===== src/rtl/trap_csr_monitor_pkg.sv =====
// Shared definitions for the trap/CSR monitor: mstatus field positions, privilege
// codes, FSM/event encodings, rule indices and the error-log entry layout.
package trap_mon_pkg;

  localparam int unsigned MS_SIE    = 1;
  localparam int unsigned MS_MIE    = 3;
  localparam int unsigned MS_SPIE   = 5;
  localparam int unsigned MS_MPIE   = 7;
  localparam int unsigned MS_SPP    = 8;
  localparam int unsigned MS_MPP_LO = 11;

  localparam logic [1:0] PRIV_U = 2'd0;
  localparam logic [1:0] PRIV_S = 2'd1;
  localparam logic [1:0] PRIV_M = 2'd3;

  typedef enum logic [1:0] {
    ST_DISABLED = 2'd0,
    ST_ARMED    = 2'd1,
    ST_HALTED   = 2'd2
  } mon_state_e;

  typedef enum logic [1:0] {
    EV_NONE = 2'd0,
    EV_TRAP = 2'd1,
    EV_MRET = 2'd2,
    EV_SRET = 2'd3
  } ev_type_e;

  localparam int unsigned R_MIE_CLR = 0;
  localparam int unsigned R_MPIE    = 1;
  localparam int unsigned R_MPP     = 2;
  localparam int unsigned R_S_PRIV  = 3;
  localparam int unsigned R_M_PRIV  = 4;
  localparam int unsigned R_MRET    = 5;
  localparam int unsigned R_SRET    = 6;
  localparam int unsigned R_CAUSE   = 7;

  typedef struct packed {
    logic [7:0]  mask;
    logic [1:0]  priv;
    ev_type_e    ev;
    logic [3:0]  cause;
    logic [15:0] ts;
  } log_entry_t;

  localparam logic [3:0] CAUSE_ORDER [14] = '{4'd3, 4'd12, 4'd1, 4'd2, 4'd0, 4'd8, 4'd9,
                                               4'd11, 4'd4, 4'd6, 4'd5, 4'd7, 4'd13, 4'd15};

  // Returns {found, cause}; scanning from lowest priority up lets the highest one win.
  function automatic logic [4:0] first_cause(input logic [15:0] vec);
    logic [4:0] r;
    r = '0;
    for (int unsigned i = 14; i > 0; i--) begin
      if (vec[CAUSE_ORDER[i-1]]) r = {1'b1, CAUSE_ORDER[i-1]};
    end
    return r;
  endfunction

endpackage


===== src/rtl/trap_csr_monitor_if.sv =====
// CSR and trap-event bus observed by the monitor.
interface trap_csr_monitor_if #(parameter int XLEN = 64);
  logic [XLEN-1:0] mstatus, mcause, scause, mideleg, medeleg, causeNO;
  logic [15:0]     raiseExceptionVec;
  logic [1:0]      priviledgeMode;
  logic            raiseTrap, raiseIntr, mRet, sRet, instValid;

  modport master (output mstatus, mcause, scause, mideleg, medeleg, causeNO,
                  raiseExceptionVec, priviledgeMode, raiseTrap, raiseIntr, mRet, sRet, instValid);
  modport slave  (input  mstatus, mcause, scause, mideleg, medeleg, causeNO,
                  raiseExceptionVec, priviledgeMode, raiseTrap, raiseIntr, mRet, sRet, instValid);
endinterface


===== src/rtl/trap_mon_log_fifo.sv =====
// Error-log FIFO: drops pushes when full (sticky overflow) unless a pop frees a slot.
module trap_mon_log_fifo #(
  parameter int WIDTH     = 32,
  parameter int LOG_DEPTH = 3
) (
  input  logic             clk,
  input  logic             reset,
  input  logic             flush,
  input  logic             push,
  input  logic [WIDTH-1:0] push_data,
  input  logic             ready,
  output logic             valid,
  output logic [WIDTH-1:0] data,
  output logic             overflow
);
  localparam int unsigned DEPTH = 1 << LOG_DEPTH;

  logic [WIDTH-1:0]     mem [DEPTH];
  logic [LOG_DEPTH-1:0] wr_ptr, rd_ptr;
  logic [LOG_DEPTH:0]   count;
  logic                 full, pop, wr;

  assign valid = (count != '0);
  assign full  = count[LOG_DEPTH];
  assign pop   = valid && ready;
  assign wr    = push && (!full || pop);
  assign data  = valid ? mem[rd_ptr] : '0;

  always_ff @(posedge clk) begin
    if (reset || flush) begin
      wr_ptr   <= '0;
      rd_ptr   <= '0;
      count    <= '0;
      overflow <= 1'b0;
    end else begin
      if (wr)  wr_ptr <= wr_ptr + LOG_DEPTH'(1);
      if (pop) rd_ptr <= rd_ptr + LOG_DEPTH'(1);
      if (wr && !pop)      count <= count + (LOG_DEPTH+1)'(1);
      else if (pop && !wr) count <= count - (LOG_DEPTH+1)'(1);
      if (push && !wr) overflow <= 1'b1;
    end
  end

  always_ff @(posedge clk) begin
    if (wr) mem[wr_ptr] <= push_data;
  end
endmodule


===== src/rtl/trap_csr_monitor.sv =====
// Two-stage trap/return checker: stage 1 snapshots pre-event CSR state, stage 2
// checks the post-event state, accumulates sticky errors and logs violations.
module trap_csr_monitor
  import trap_mon_pkg::*;
#(
  parameter int XLEN      = 64,
  parameter int LOG_DEPTH = 3
) (
  input  logic                     clk,
  input  logic                     reset,
  input  logic                     enable,
  input  logic                     halt_on_err,
  input  logic                     clear,
  input  logic [7:0]               rule_en,
  trap_csr_monitor_if.slave        csr,
  input  logic                     log_ready,
  output logic [7:0]               err_sticky,
  output logic                     err_any,
  output logic [15:0]              viol_cnt,
  output logic                     log_valid,
  output logic [31:0]              log_data,
  output logic                     log_overflow,
  output logic [1:0]               state
);
  if (XLEN != 32 && XLEN != 64) begin : g_bad_xlen
    $error("trap_csr_monitor: XLEN must be 32 or 64");
  end

  mon_state_e      cur_st, nxt_st;
  ev_type_e        ev_in, s1_ev;
  logic [15:0]     ts;
  logic [XLEN-1:0] deleg, sel_cause;
  logic [4:0]      cause_in;
  logic            mtrap_in, capture, viol;
  logic [7:0]      viol_raw, viol_mask;
  log_entry_t      entry;
  logic            s1_vld, s1_mie, s1_mpie, s1_spie, s1_spp, s1_mtrap, s1_intr, s1_cause_vld;
  logic [1:0]      s1_priv, s1_mpp;
  logic [3:0]      s1_cause;
  logic            unused_bits;

  assign unused_bits = ^{csr.causeNO, csr.mstatus};

  always_comb begin
    ev_in = EV_NONE;
    if (csr.raiseTrap)                     ev_in = EV_TRAP;
    else if (csr.mRet && csr.instValid)    ev_in = EV_MRET;
    else if (csr.sRet && csr.instValid)    ev_in = EV_SRET;
  end

  assign deleg    = csr.raiseIntr ? csr.mideleg : csr.medeleg;
  assign mtrap_in = !(deleg[csr.causeNO[3:0]] && (csr.priviledgeMode != PRIV_M));
  assign cause_in = first_cause(csr.raiseExceptionVec);

  always_comb begin
    nxt_st = cur_st;
    unique case (cur_st)
      ST_DISABLED: if (enable) nxt_st = ST_ARMED;
      ST_ARMED: begin
        if (!enable)                           nxt_st = ST_DISABLED;
        else if (viol && halt_on_err && !clear) nxt_st = ST_HALTED;
      end
      ST_HALTED:   if (clear) nxt_st = enable ? ST_ARMED : ST_DISABLED;
      default:     nxt_st = ST_DISABLED;
    endcase
  end

  // The event seen in the halting cycle is not captured, so nothing is checked after the halt.
  assign capture = (cur_st == ST_ARMED) && (nxt_st != ST_HALTED) && (ev_in != EV_NONE);

  assign sel_cause = s1_mtrap ? csr.mcause : csr.scause;

  always_comb begin
    viol_raw = '0;
    if (s1_ev == EV_TRAP) begin
      if (s1_mtrap) begin
        viol_raw[R_MIE_CLR] = csr.mstatus[MS_MIE];
        viol_raw[R_MPIE]    = csr.mstatus[MS_MPIE] != s1_mie;
        viol_raw[R_MPP]     = csr.mstatus[MS_MPP_LO +: 2] != s1_priv;
        viol_raw[R_M_PRIV]  = csr.priviledgeMode != PRIV_M;
      end else begin
        viol_raw[R_S_PRIV]  = csr.priviledgeMode != PRIV_S;
      end
      viol_raw[R_CAUSE] = !s1_intr && s1_cause_vld &&
                          (sel_cause != {{(XLEN-4){1'b0}}, s1_cause});
    end
    if (s1_ev == EV_MRET)
      viol_raw[R_MRET] = (csr.priviledgeMode != s1_mpp) || (csr.mstatus[MS_MIE] != s1_mpie);
    if (s1_ev == EV_SRET)
      viol_raw[R_SRET] = (csr.priviledgeMode != {1'b0, s1_spp}) || (csr.mstatus[MS_SIE] != s1_spie);
  end

  assign viol_mask = s1_vld ? (viol_raw & rule_en) : '0;
  assign viol      = |viol_mask;

  always_ff @(posedge clk) begin
    if (reset) begin
      cur_st     <= ST_DISABLED;
      ts         <= '0;
      s1_vld     <= 1'b0;
      err_sticky <= '0;
      viol_cnt   <= '0;
    end else begin
      cur_st <= nxt_st;
      ts     <= ts + 16'd1;
      s1_vld <= capture;
      if (clear) begin
        err_sticky <= '0;
        viol_cnt   <= '0;
      end else if (viol) begin
        err_sticky <= err_sticky | viol_mask;
        if (viol_cnt != '1) viol_cnt <= viol_cnt + 16'd1;
      end
    end
  end

  always_ff @(posedge clk) begin
    if (capture) begin
      s1_ev        <= ev_in;
      s1_priv      <= csr.priviledgeMode;
      s1_mie       <= csr.mstatus[MS_MIE];
      s1_mpie      <= csr.mstatus[MS_MPIE];
      s1_spie      <= csr.mstatus[MS_SPIE];
      s1_spp       <= csr.mstatus[MS_SPP];
      s1_mpp       <= csr.mstatus[MS_MPP_LO +: 2];
      s1_mtrap     <= mtrap_in;
      s1_intr      <= csr.raiseIntr;
      s1_cause_vld <= cause_in[4];
      s1_cause     <= cause_in[3:0];
    end
  end

  always_comb begin
    entry.mask  = viol_mask;
    entry.priv  = s1_priv;
    entry.ev    = s1_ev;
    entry.cause = s1_cause_vld ? s1_cause : 4'd0;
    entry.ts    = ts;
  end

  trap_mon_log_fifo #(.WIDTH(32), .LOG_DEPTH(LOG_DEPTH)) u_log (
    .clk       (clk),
    .reset     (reset),
    .flush     (clear),
    .push      (viol && !clear),
    .push_data (entry),
    .ready     (log_ready),
    .valid     (log_valid),
    .data      (log_data),
    .overflow  (log_overflow)
  );

  assign err_any = |err_sticky;
  assign state   = cur_st;
endmodule


===== src/flat_wrapper.sv =====
// flat-port wrapper written by rule: the top's interface ports become plain ports
module trap_csr_monitor_flat import trap_mon_pkg::*;
#(
  parameter int XLEN      = 64,
  parameter int LOG_DEPTH = 3
)
  (clk, reset, enable, halt_on_err, clear, rule_en, log_ready, err_sticky, err_any, viol_cnt, log_valid, log_data, log_overflow, state, csr_mstatus, csr_mcause, csr_scause, csr_mideleg, csr_medeleg, csr_causeNO, csr_raiseExceptionVec, csr_priviledgeMode, csr_raiseTrap, csr_raiseIntr, csr_mRet, csr_sRet, csr_instValid);
  trap_csr_monitor_if #(.XLEN(XLEN)) csr_i ();
  input  logic clk;
  input  logic reset;
  input  logic enable;
  input  logic halt_on_err;
  input  logic clear;
  input  logic [7:0] rule_en;
  input  logic log_ready;
  output logic [7:0] err_sticky;
  output logic err_any;
  output logic [15:0] viol_cnt;
  output logic log_valid;
  output logic [31:0] log_data;
  output logic log_overflow;
  output logic [1:0] state;
  input wire logic [$bits(csr_i.mstatus)-1:0] csr_mstatus;
  input wire logic [$bits(csr_i.mcause)-1:0] csr_mcause;
  input wire logic [$bits(csr_i.scause)-1:0] csr_scause;
  input wire logic [$bits(csr_i.mideleg)-1:0] csr_mideleg;
  input wire logic [$bits(csr_i.medeleg)-1:0] csr_medeleg;
  input wire logic [$bits(csr_i.causeNO)-1:0] csr_causeNO;
  input wire logic [$bits(csr_i.raiseExceptionVec)-1:0] csr_raiseExceptionVec;
  input wire logic [$bits(csr_i.priviledgeMode)-1:0] csr_priviledgeMode;
  input wire logic [$bits(csr_i.raiseTrap)-1:0] csr_raiseTrap;
  input wire logic [$bits(csr_i.raiseIntr)-1:0] csr_raiseIntr;
  input wire logic [$bits(csr_i.mRet)-1:0] csr_mRet;
  input wire logic [$bits(csr_i.sRet)-1:0] csr_sRet;
  input wire logic [$bits(csr_i.instValid)-1:0] csr_instValid;
  assign csr_i.mstatus = csr_mstatus;
  assign csr_i.mcause = csr_mcause;
  assign csr_i.scause = csr_scause;
  assign csr_i.mideleg = csr_mideleg;
  assign csr_i.medeleg = csr_medeleg;
  assign csr_i.causeNO = csr_causeNO;
  assign csr_i.raiseExceptionVec = csr_raiseExceptionVec;
  assign csr_i.priviledgeMode = csr_priviledgeMode;
  assign csr_i.raiseTrap = csr_raiseTrap;
  assign csr_i.raiseIntr = csr_raiseIntr;
  assign csr_i.mRet = csr_mRet;
  assign csr_i.sRet = csr_sRet;
  assign csr_i.instValid = csr_instValid;
  trap_csr_monitor #(.XLEN(XLEN), .LOG_DEPTH(LOG_DEPTH)) u_core (.clk(clk), .reset(reset), .enable(enable), .halt_on_err(halt_on_err), .clear(clear), .rule_en(rule_en), .csr(csr_i), .log_ready(log_ready), .err_sticky(err_sticky), .err_any(err_any), .viol_cnt(viol_cnt), .log_valid(log_valid), .log_data(log_data), .log_overflow(log_overflow), .state(state));
endmodule

===== config.mk =====
export PLATFORM = asap7
export DESIGN_NAME = trap_csr_monitor_flat
export DESIGN_NICKNAME = d
export VERILOG_FILES = /design/src/rtl/trap_csr_monitor_pkg.sv /design/src/rtl/trap_csr_monitor_if.sv /design/src/rtl/trap_mon_log_fifo.sv /design/src/rtl/trap_csr_monitor.sv /design/src/flat_wrapper.sv
export SDC_FILE = /design/constraint.sdc
export NUM_CORES = 1
export LEC_CHECK = 0
export ABC_AREA = 1
export BUFFER_PORTS_ARGS = -buffer_cell BUFx2_ASAP7_75t_R
export CORE_ASPECT_RATIO = 0.9
export CORE_MARGIN = 1
export CORE_UTILIZATION = 50
export CORNER = TC
export CTS_CLUSTER_DIAMETER = 25
export DETAILED_ROUTE_END_ITERATION = 10
export PLACE_DENSITY = 0.73
export SETUP_SLACK_MARGIN = 40.0
export SLEW_MARGIN = 20
export SYNTH_ARGS = -nofsm -noshare
export SYNTH_HDL_FRONTEND = slang
export SYNTH_HIERARCHICAL = 1
export SYNTH_MINIMUM_KEEP_SIZE = 0
export SYNTH_SLANG_ARGS = --single-unit

===== constraint.sdc =====
# times in ps, capacitances in fF
create_clock -name clk -period 1235 [get_ports clk]
set_input_delay 370.5 -clock clk [delete_from_list [all_inputs] [get_ports clk]]
set_output_delay 370.5 -clock clk [all_outputs]
set_load 5 [all_outputs]

==> results.ini, run 1 <==
[routing]
via_per_inst = 7.482
firstDrtPassIters = 4
drcViolationCount = 0
finalWirelength_um = 5122
antenna_left = 0
drt-initial-drc-count = 327
wl_per_cell_um = 2.241
vias = 17100

[layout]
final_cell_mix = AO21x1 (371), DFFHQNx1 (328), NAND2x1 (301)
nNetsFinal = 2542
drive_gt1_share_pct = 31.38
fin_util_pct = 55.06
area_delta_synth_final_pct = 8.089
final_common_cell = AO21x1
insertedDiodeCount = 0

[setup_path]
rr_startpoint = u_core/s1_ev[1]
crit_arrival_ps = 655
reg2reg_slack_ps = 578
required_ps = 865
path_cells = INVx3, BUFx16f, BUFx3, AO21x1, AO21x1, AO21x1, AOI21x1, BUFx2
cp_slowest_cell = DFFHQNx3
crit_type = reg2out
crit_buf_inv = 4
path_max_fanout = 68
cpLargestDelayFamily = buffers and inverters
endpoint_kind = output pin
slowest_delay_ps = 141
timing.rr.end = u_core/u_log/mem[7][10]
cp-start-kind = flip-flop
cpMostUsedCell = AO21x1
ff2ff_path_depth = 14

[yosys]
synth_ff_type = DFFHQNx1
synthDistinctLibCells = 37
synth_warnings = 34
ys_seq_area_share_pct = 38.77
synth_area_um2 = 248.2
synth_top_cell_area_share_pct = 38.77
async_flop_share_pct = 0
synth_seq_cells = 330
netlist_top_cells_area = DFFHQNx1 (39%), AO21x1 (13%), OA21x2 (11%)
syn_nets = 2363
yosys.area.top_type = DFFHQNx1
syn_inst = 1942
avgSynthCellArea_um2 = 0.1278

[floorplan]
num_rows = 77
dieArea_um2 = 589.6
chipHeight_um = 23.14
chipWidth_um = 25.48
ioPinCount = 482
start_util_pct = 50.94
fp.coreArea_um2 = 487.2

[hold_path]
hold_end = u_core/viol_cnt[2]
min-delay-start = u_core/viol_cnt[2]
hp-class = reg2reg
whs_path_depth = 1

[placed_design]
place_ws_ps = 304.7
gp_congestion = 0.5859
port_buffers = 266
dpl.hpwl_um = 3370

[sta]
hold_viol = 0
post-route-period-util_pct = 83.05
rsz0062_at_grt = no
fmax_mhz = 975.0
slew_headroom_pct = 27.45
finalSetupTns_ps = 0
drv_slew = 0
setup_viol = 0
fin_crit_ps = 1026
fin_ws_ps = 209.3
finClkSkew_ps = 8.257
tightestPinTransition_ps = 232.2

[power_and_ir_drop]
p_per_area_mw_per_mm2 = 2778
ir_drop_uv = 1145
finalPower_mw = 0.7453
p_leak_nw = 261.0

[clock_network]
postCtsSetupBuffers = 0
cts_tree = built
clk_latency_ps = 88
cts_root_buf = BUFx8
cts_buffer_depth = 3
path_clk_slew_ps = 18
cts_buffers = 18
ctsHoldBuffers = 0
cts_resized = 0
cts_sinks = 330
htree_levels = 1

[global_routing]
grt_usage_pct = 10.19
grt_max_degree = 78
gr-total-overflow = 0
first_global_vias = 16490
grt_pass1_wl_um = 7979

[run]
maxCapViolCount = 0

[run_status]
status = finished, final reports clean

[flip-flops by register name, summed over array words and instances (netlist names), 2 cells and up, named ones only]
signal and flops:
u_core/u_log/mem 256, u_core/ts 16, u_core/viol_cnt 16, u_core/err_sticky 8, u_core/s1_cause 4, u_core/u_log/count 4, u_core/u_log/rd_ptr 3, u_core/u_log/wr_ptr 3
u_core/s1_ev 2, u_core/s1_mpp 2, u_core/s1_priv 2, u_core/state 2
[cell type report]
cell class	count	area, µm²
flip-flops and latches	330	96.27
inverters	121	5.482
well taps	154	4.491
clock inverters	6	0.7144
fillers	2472	219.0
clock buffers	25	6.401
multi-input cells	1361	133.0
repair buffers	289	21.93
[metal layers]
layer / wire [µm] / GRT usage [%] / part of all wire (%)
M2: 2077 / 25.05 / 41
M3: 2268 / 19.31 / 44
M4: 472 / 2.628 / 9.2
M5: 303 / 2.995 / 5.9
M6: 0 / 0 / 0
M7: 0 / 0 / 0
[worst max path at each step]
stage / startpoint / end / slack (ps) / cells after the start
3_3_place_gp: csr_mstatus[11] / u_core/u_log/mem[7][19] / 307 / 14
6_report: flip-flop / log_data[1] / 209 / 8
5_1_grt: flip-flop / log_data[1] / 186 / 8
2_1_floorplan: csr_priviledgeMode[1] / u_core/u_log/mem[3][10] / 485 / 16
3_5_place_dp: csr_mstatus[11] / u_core/u_log/mem[7][19] / 305 / 14
4_1_cts: flip-flop / log_data[1] / 227 / 7
[through the flow]
| step | std cells | cell area (µm²) | hold WS, ps |
|---|---|---|---|
| 2_1_floorplan | 1942 | 248.2 | 54.68 |
| 3_3_place_gp | 2250 | 260.2 | 56.47 |
| 3_5_place_dp | 2252 | 260.5 | 56.47 |
| 4_1_cts | 2283 | 267.6 | 56.78 |
| 5_1_grt | 2286 | 268.3 | 58.65 |
| 6_report | 2286 | 268.3 | 56.30 |
[worst register-to-register path, stage delays in order (launching register included)]
cell      delay, ps
DFFHQNx1         67
INVx3            22
OR3x1            43
NOR2x2           19
AND3x1           63
NOR2x2           30
NAND2x2          20
NOR2x2           15
AOI21x1          31
OA21x2           58
NAND2x2          24
OR3x1            80
BUFx3            90
NAND2x1          54
OA21x2           26
[Yosys cell counts, types with 6 or more instances]
cell type,number
OR2x2,15
OA21x2,259
AOI21x1,90
OAI21x1,15
XOR2x2,9
DFFHQNx1,330
NOR3x2,10
BUFx12f,7
NOR2x2,14
NAND2x1,301
AO21x1,371
AND3x1,31
NAND3x1,7
NOR2x1,143
OR3x1,20
INVx1,114
BUFx2,69
AND2x2,22
AOI211x1,6
BUFx6f,31
NOR3x1,19
BUFx3,18
[where the power goes]
group          switching, mW  leakage (nW)  internal (mW)  total (mW)
sequential            0.0166          71.5          0.355       0.372
clock                  0.110          10.5          0.110       0.220
combinational         0.0725           179         0.0811       0.154
[kinds of logic after synthesis]
| group | count (synthesis) | synth area share (%) |
|---|---|---|
| xor+xnor | 12 | 0.7755 |
| simple gates | 597 | 23.14 |
| compound gates | 752 | 29.66 |
| flops | 330 | 38.77 |
| buf+inv | 251 | 7.649 |
Power figures use the tool's default switching activity.
==> run 2: changes to the inputs <==
- ABC_AREA: 1 -> 0
- PLACE_DENSITY: 0.73 -> 0.76
- clock period: 1235 -> 880 ps (I/O delays scaled with it)
==> run 2 against run 1 <==
Clock skew grew 1.7 ps. Global-route usage is 0.87 points higher. Sequential power is 40% higher. Clock-buffer cell count is 5 higher. Clock power grew 52%. Combinational power up 19%. Non-clock buffer count up 2. Routed wire length rose by 7.0%. Via count shrank 0.79%. Area after synthesis down 1.1%. Sequential cell count did not move. Critical endpoint is now log_data[0].
==> results.ini, run 2 <==
[sta]
rsz0062_at_grt = no  ; unchanged
setup_viol = 0  ; unchanged
hold_viol = 0  ; unchanged
fmax_mhz = 1327
finClkSkew_ps = 9.913  ; was 8.257 ps
post-route-period-util_pct = 85.60
drv_slew = 0  ; unchanged
finalSetupTns_ps = 0  ; unchanged
fin_crit_ps = 753.3
fin_ws_ps = 126.7  ; was 209.3 ps
tightestPinTransition_ps = 261.8  ; was 232.2 ps
slew_headroom_pct = 18.19  ; was 27.45%

[clock_network]
cts_sinks = 330  ; unchanged
cts_buffer_depth = 3  ; unchanged
cts_tree = built  ; unchanged
cts_buffers = 19  ; was 18
postCtsSetupBuffers = 0  ; unchanged
cts_resized = 0  ; unchanged
path_clk_slew_ps = 17  ; was 18 ps
cts_root_buf = BUFx8  ; unchanged
clk_latency_ps = 90  ; was 88 ps
ctsHoldBuffers = 0  ; unchanged
htree_levels = 1  ; unchanged

[yosys]
avgSynthCellArea_um2 = 0.1260  ; was 0.1278 µm²
synthSimpleGateAreaFrac_pct = 26.68  ; was 23.14%
synth_warnings = 34  ; unchanged
synth_ff_type = DFFHQNx1  ; unchanged
synth_comb_area_leader = simple AND/OR/NAND/NOR gates  ; was compound AO/OA/AOI/OAI gates
syn_inst = 1948  ; was 1942
synthDistinctLibCells = 37  ; unchanged
yosys.area.top_type = DFFHQNx1  ; unchanged
ys_seq_area_share_pct = 39.22  ; was 38.77%
synth-adder-area-share_pct = 0  ; unchanged
yosysMostFrequentCell = DFFHQNx1  ; was AO21x1
netlist_top_cells_area = DFFHQNx1 (39%), NOR2x1 (9.8%), AO21x2 (7.7%)  ; was DFFHQNx1 (39%), AO21x1 (13%), OA21x2 (11%)
synth_xor_area_share_pct = 1.509  ; was 0.7755%
synth_top_cell_area_share_pct = 39.22  ; was 38.77%
synth_common_cells = DFFHQNx1 (330), NOR2x1 (274), INVx1 (235), AO21x2 (186), NAND2x1 (167)  ; was AO21x1 (371), DFFHQNx1 (330), NAND2x1 (301), OA21x2 (259), NOR2x1 (143)
synth-compound-area-share_pct = 21.71  ; was 29.66%
async_flop_share_pct = 0  ; unchanged
synth_seq_cells = 330  ; unchanged
syn_nets = 2369  ; was 2363
synth_area_um2 = 245.4  ; was 248.2 µm²

[run]
maxCapViolCount = 0  ; unchanged

[layout]
insertedDiodeCount = 0  ; unchanged
largest_register_ffs = 256  ; unchanged
drive_gt1_share_pct = 36.02  ; was 31.38%
final_cell_mix = DFFHQNx1 (329), NOR2x1 (274), BUFx2 (269)  ; was AO21x1 (371), DFFHQNx1 (328), NAND2x1 (301)
final_common_cell = DFFHQNx1  ; was AO21x1
regMostFlops = u_core/u_log/mem  ; unchanged
nNetsFinal = 2554  ; was 2542
area_delta_synth_final_pct = 7.660  ; was 8.089%
top_regs = u_core/u_log/mem x256, u_core/ts x16, u_core/viol_cnt x16  ; unchanged
fin_cells = 2300  ; was 2286
finalInstanceArea_um2 = 264.1  ; was 268.3 µm²
fin_util_pct = 54.59  ; was 55.06%

[power_and_ir_drop]
ir_drop_uv = 1620  ; was 1145 µV
p_per_area_mw_per_mm2 = 3926  ; was 2778 mW/mm²
p_comb_share_pct = 17.7  ; was 20.6%
intPower_mw = 0.7860  ; was 0.5462 mW
p_sw_mw = 0.2509  ; was 0.1988 mW
power.share.sequential_pct = 50.1  ; was 49.9%
p_leak_nw = 260.7  ; was 261.0 nW
clockPowerShare_pct = 32.3  ; was 29.5%
netSwitchingFraction_pct = 24.19  ; was 26.68%

[global_routing]
grt_usage_pct = 11.06  ; was 10.19%
gr-total-overflow = 0  ; unchanged
grt_pass1_wl_um = 8290  ; was 7979 µm
grt_max_degree = 127  ; was 78
first_global_vias = 15960  ; was 16.49k

[setup_path]
crit_arrival_ps = 489  ; was 655 ps
path_max_fanout = 126  ; was 68
required_ps = 616  ; was 865 ps
cp-start-kind = flip-flop  ; unchanged
endpoint_kind = output pin  ; unchanged
crit_type = reg2out  ; unchanged

[placed_design]
port_buffers = 266  ; unchanged
place_ws_ps = 89.35  ; was 304.7 ps
dp.cells = 2266  ; was 2252
dpl.hpwl_um = 3860  ; was 3370 µm
dpl_cell_area_um2 = 256.2  ; was 260.5 µm²
gp_congestion = 0.8216  ; was 0.5859

[hold_path]
hp-class = reg2reg  ; unchanged

[routing]
drt-initial-drc-count = 432  ; was 327
antenna_left = 0  ; unchanged
m3WireLength_um = 2413  ; was 2268 µm
firstDrtPassIters = 4  ; unchanged
drt-m2-wl_um = 2055  ; was 2077 µm
drcViolationCount = 0  ; unchanged
wl_per_cell_um = 2.383  ; was 2.241 µm
wl_m4_um = 633  ; was 472 µm
finalWirelength_um = 5481  ; was 5122 µm
via_per_inst = 7.378  ; was 7.482
vias = 16970  ; was 17.10k

[floorplan]
chipWidth_um = 25.35  ; was 25.48 µm
fp.coreArea_um2 = 483.9  ; was 487.2 µm²
start_util_pct = 50.71  ; was 50.94%
chipHeight_um = 23.02  ; was 23.14 µm
dieArea_um2 = 583.4  ; was 589.6 µm²
ioPinCount = 482  ; unchanged
num_rows = 77  ; unchanged

[run_status]
status = finished, final reports clean  ; unchanged

[run 2: cell count changes after synthesis, moves of 20 or more]
cell	before	now
NOR2x1	143	274
BUFx12f	7	29
AND3x1	31	59
OR4x1	4	40
AO21x2	0	186
INVx1	114	235
OR5x1	1	21
OR3x1	20	98
NAND2x1	301	167
AO21x1	371	102
OA21x2	259	28
AOI21x1	90	11
BUFx2	69	49
OA211x2	1	150
[run 2: power groups by stage]
stage	Combinational (mW)	Sequential (mW)	Clock [mW]
2_1_floorplan	0.152	0.531	0
3_3_place_gp	0.181	0.534	0
3_5_place_dp	0.182	0.534	0
4_1_cts	0.183	0.520	0.337
5_1_grt	0.192	0.520	0.350
6_report	0.183	0.519	0.335
[run 2: kinds of logic after synthesis]
group / after synthesis
buffers and inverters: 362
flip-flops: 330
AND/OR/NAND/NOR: 728
AO/OA/AOI/OAI: 505
XOR/XNOR: 23
[run 2: final cells by class]
type,count,area (µm²)
clock inverters,4,0.3645
multi-input cells,1256,122.4
clock buffers,30,7.538
inverters,235,10.28
repair buffers,291,22.80
well taps,154,4.491
fillers,2383,219.7
flip-flops and latches,330,96.26
[run 2: metal layers]
| layer | part of all wire, % | GRT usage (%) | vias up |
|---|---|---|---|
| M1 | - | - | 6874 |
| M2 | 37 | 23.97 | 8961 |
| M4 | 12 | 4.623 | 147 |
| M3 | 44 | 20.94 | 959 |
| M6 | 0.018 | 0.03170 | 14 |
| M7 | 1.6 | 1.498 | - |
| M5 | 5.3 | 3.897 | 14 |
[run 2: worst paths after layout]
path / slack [ps] / start / cells past startpoint / end
setup reg to reg: 274 / u_core/s1_mtrap / 10 / u_core/u_log/mem[0][4]
hold reg to reg: 52 / u_core/s1_intr / 1 / u_core/s1_intr
hold / removal: 52 / u_core/s1_intr / 1 / u_core/s1_intr
setup / recovery: 127 / flip-flop / 5 / log_data[0]
[run 2: per-stage QoR]
stage	hold WS (ps)	total power [mW]
6_report	52.38	1.037
3_3_place_gp	52.21	0.7146
5_1_grt	54.02	1.061
4_1_cts	52.72	1.040
3_5_place_dp	52.77	0.7167
2_1_floorplan	50.90	0.6832
[run 2: critical path: stages, from the launching register on]
cell	delay, ps
DFFHQNx3	109
BUFx24	52
OA211x2	79
OR3x1	32
AND3x1	18
BUFx2	27
==> run 3: changes to the inputs <==
- CAP_MARGIN: default -> 20
- CTS_BUF_LIST: default -> BUFx16f_ASAP7_75t_R
==> run 3 against run 2 <==
Sequential power about the same. Global-route usage about the same. Hold slack about the same. Critical path depth unchanged. Combinational power about the same. Clock skew decreased by 1.6 ps. Non-clock buffer count unchanged. Highest routed layer unchanged. Design area decreased by 0.12%. Clock-buffer cell count decreased by 9. Total power decreased by 0.77%. Register-to-register slack about the same. Via count decreased by 0.17%.
==> results.ini, run 3 (synthesis gave the netlist of run 2 again) <==
[run_status]
status = finished, final reports clean  ; unchanged

[placed_design]
dpl.hpwl_um = 3860  ; unchanged
dp.cells = 2266  ; unchanged
port_buffers = 266  ; unchanged
gp_congestion = 0.8216  ; unchanged
dpl_cell_area_um2 = 256.2  ; unchanged

[routing]
wl_per_cell_um = 2.386  ; was 2.383 µm
drt-initial-drc-count = 462  ; was 432
finalWirelength_um = 5487  ; was 5481 µm
vias = 16940  ; was 16.97k
drcViolationCount = 0  ; unchanged
firstDrtPassIters = 4  ; unchanged
antenna_left = 0  ; unchanged
via_per_inst = 7.365  ; was 7.378

[power_and_ir_drop]
p_leak_nw = 260.3  ; was 260.7 nW
finalPower_mw = 1.029  ; was 1.037 mW
ir_drop_uv = 1657  ; was 1620 µV
p_per_area_mw_per_mm2 = 3901  ; was 3926 mW/mm²

[sta]
slew_headroom_pct = 24.23  ; was 18.19%
fin_crit_ps = 727.9  ; was 753.3 ps
finClkSkew_ps = 8.277  ; was 9.913 ps
hold_viol = 0  ; unchanged
rsz0062_at_grt = no  ; unchanged
tightestPinTransition_ps = 242.5  ; was 261.8 ps
post-route-period-util_pct = 82.72  ; was 85.60%
drv_slew = 0  ; unchanged
setup_viol = 0  ; unchanged
finalSetupTns_ps = 0  ; unchanged
fmax_mhz = 1374  ; was 1327 MHz

[floorplan]
dieArea_um2 = 583.4  ; unchanged
chipWidth_um = 25.35  ; unchanged
start_util_pct = 50.71  ; unchanged
fp.coreArea_um2 = 483.9  ; unchanged
chipHeight_um = 23.02  ; unchanged
num_rows = 77  ; unchanged
ioPinCount = 482  ; unchanged

[layout]
insertedDiodeCount = 0  ; unchanged
finalInstanceArea_um2 = 263.8  ; was 264.1 µm²
area_delta_synth_final_pct = 7.529  ; was 7.660%
drive_gt1_share_pct = 35.88  ; was 36.02%
regMostFlops = u_core/u_log/mem  ; unchanged
num-fill-cells = 2389  ; was 2383
nNetsFinal = 2554  ; unchanged
top_regs = u_core/u_log/mem x256, u_core/ts x16, u_core/viol_cnt x16  ; unchanged
final_common_cell = DFFHQNx1  ; unchanged
final_cell_mix = DFFHQNx1 (329), NOR2x1 (274), BUFx2 (266)  ; was DFFHQNx1 (329), NOR2x1 (274), BUFx2 (269)
largest_register_ffs = 256  ; unchanged
fin_cells = 2300  ; unchanged

[global_routing]
grt_pass1_wl_um = 8289  ; was 8290 µm
gr-total-overflow = 0  ; unchanged
grt_max_degree = 127  ; unchanged
first_global_vias = 15980  ; was 15.96k
grt_usage_pct = 11.05  ; was 11.06%

[hold_path]
hp-class = reg2reg  ; unchanged

[setup_path]
required_ps = 616  ; about the same
crit_type = reg2out  ; unchanged
cpLargestDelayFamily = flip-flops  ; unchanged
path_cells = BUFx24, OA211x2, OR3x1, AND3x1, BUFx2  ; unchanged
cp_slowest_cell = DFFHQNx3  ; unchanged
cp-start-kind = flip-flop  ; unchanged
crit_buf_inv = 2  ; unchanged
slowest_delay_ps = 110  ; was 109 ps
path_max_fanout = 126  ; unchanged
endpoint_kind = output pin  ; unchanged
crit_arrival_ps = 464  ; was 489 ps

[clock_network]
htree_levels = 1  ; unchanged
path_clk_slew_ps = 17  ; about the same
cts_buffers = 19  ; unchanged
cts_sinks = 330  ; unchanged
postCtsSetupBuffers = 0  ; unchanged
cts_buffer_depth = 3  ; unchanged
cts_tree = built  ; unchanged
cts_resized = 0  ; unchanged
ctsHoldBuffers = 0  ; unchanged
clk_latency_ps = 73  ; was 90 ps
cts_root_buf = BUFx16f  ; was BUFx8

[run]
maxCapViolCount = 0  ; unchanged

[run 3: cell count changes in the layout (fill, tap and decap cells not counted), sizes merged]
| cell | previous run | this run |
|---|---|---|
| BUF | 321 | 312 |
| INV | 239 | 248 |
[run 3: metal layers]
layer / wire length, µm / global-route usage, % / vias to the layer above
M1: - / - / 6873
M2: 2054 / 23.96 / 8951
M3: 2424 / 20.97 / 944
M4: 632 / 4.629 / 148
M5: 286 / 3.828 / 12
M6: 1 / 0.03170 / 12
M7: 86 / 1.498 / -
[run 3: final timing paths]
check / startpoint / to / slack [ps] / cells past startpoint
setup / recovery: flip-flop / log_data[0] / 152 / 5
hold / removal: u_core/s1_intr / u_core/s1_intr / 52 / 1
setup reg to reg: u_core/s1_mtrap / u_core/u_log/mem[0][4] / 274 / 10
hold reg to reg: u_core/s1_intr / u_core/s1_intr / 52 / 1
[run 3: through the flow]
stage,setup WS (ps),utilization [%],hold slack [ps]
floorplan,180.0,-,50.90
detailed placement,89.35,52.96,52.77
global route,155.7,54.52,54.00
CTS,168.9,54.52,52.71
global placement,87.34,52.96,52.21
finish,152.1,54.52,52.35
[run 3: layout make-up]
cell class / instances / area, µm² / area share, %
multi-input cells: 1256 / 122.4 / 46.40
flip-flops and latches: 330 / 96.26 / 36.49
repair buffers: 291 / 22.80 / 8.643
inverters: 235 / 10.28 / 3.896
clock buffers: 21 / 6.736 / 2.553
well taps: 154 / 4.491 / 1.702
clock inverters: 13 / 0.8456 / 0.3205
[run 3: power breakdown]
part           internal, mW  leakage [nW]  switching, mW
Sequential            0.494          71.2         0.0251
Combinational         0.112           178         0.0711
Clock                 0.169          11.6          0.157
Total                 0.776           260          0.253
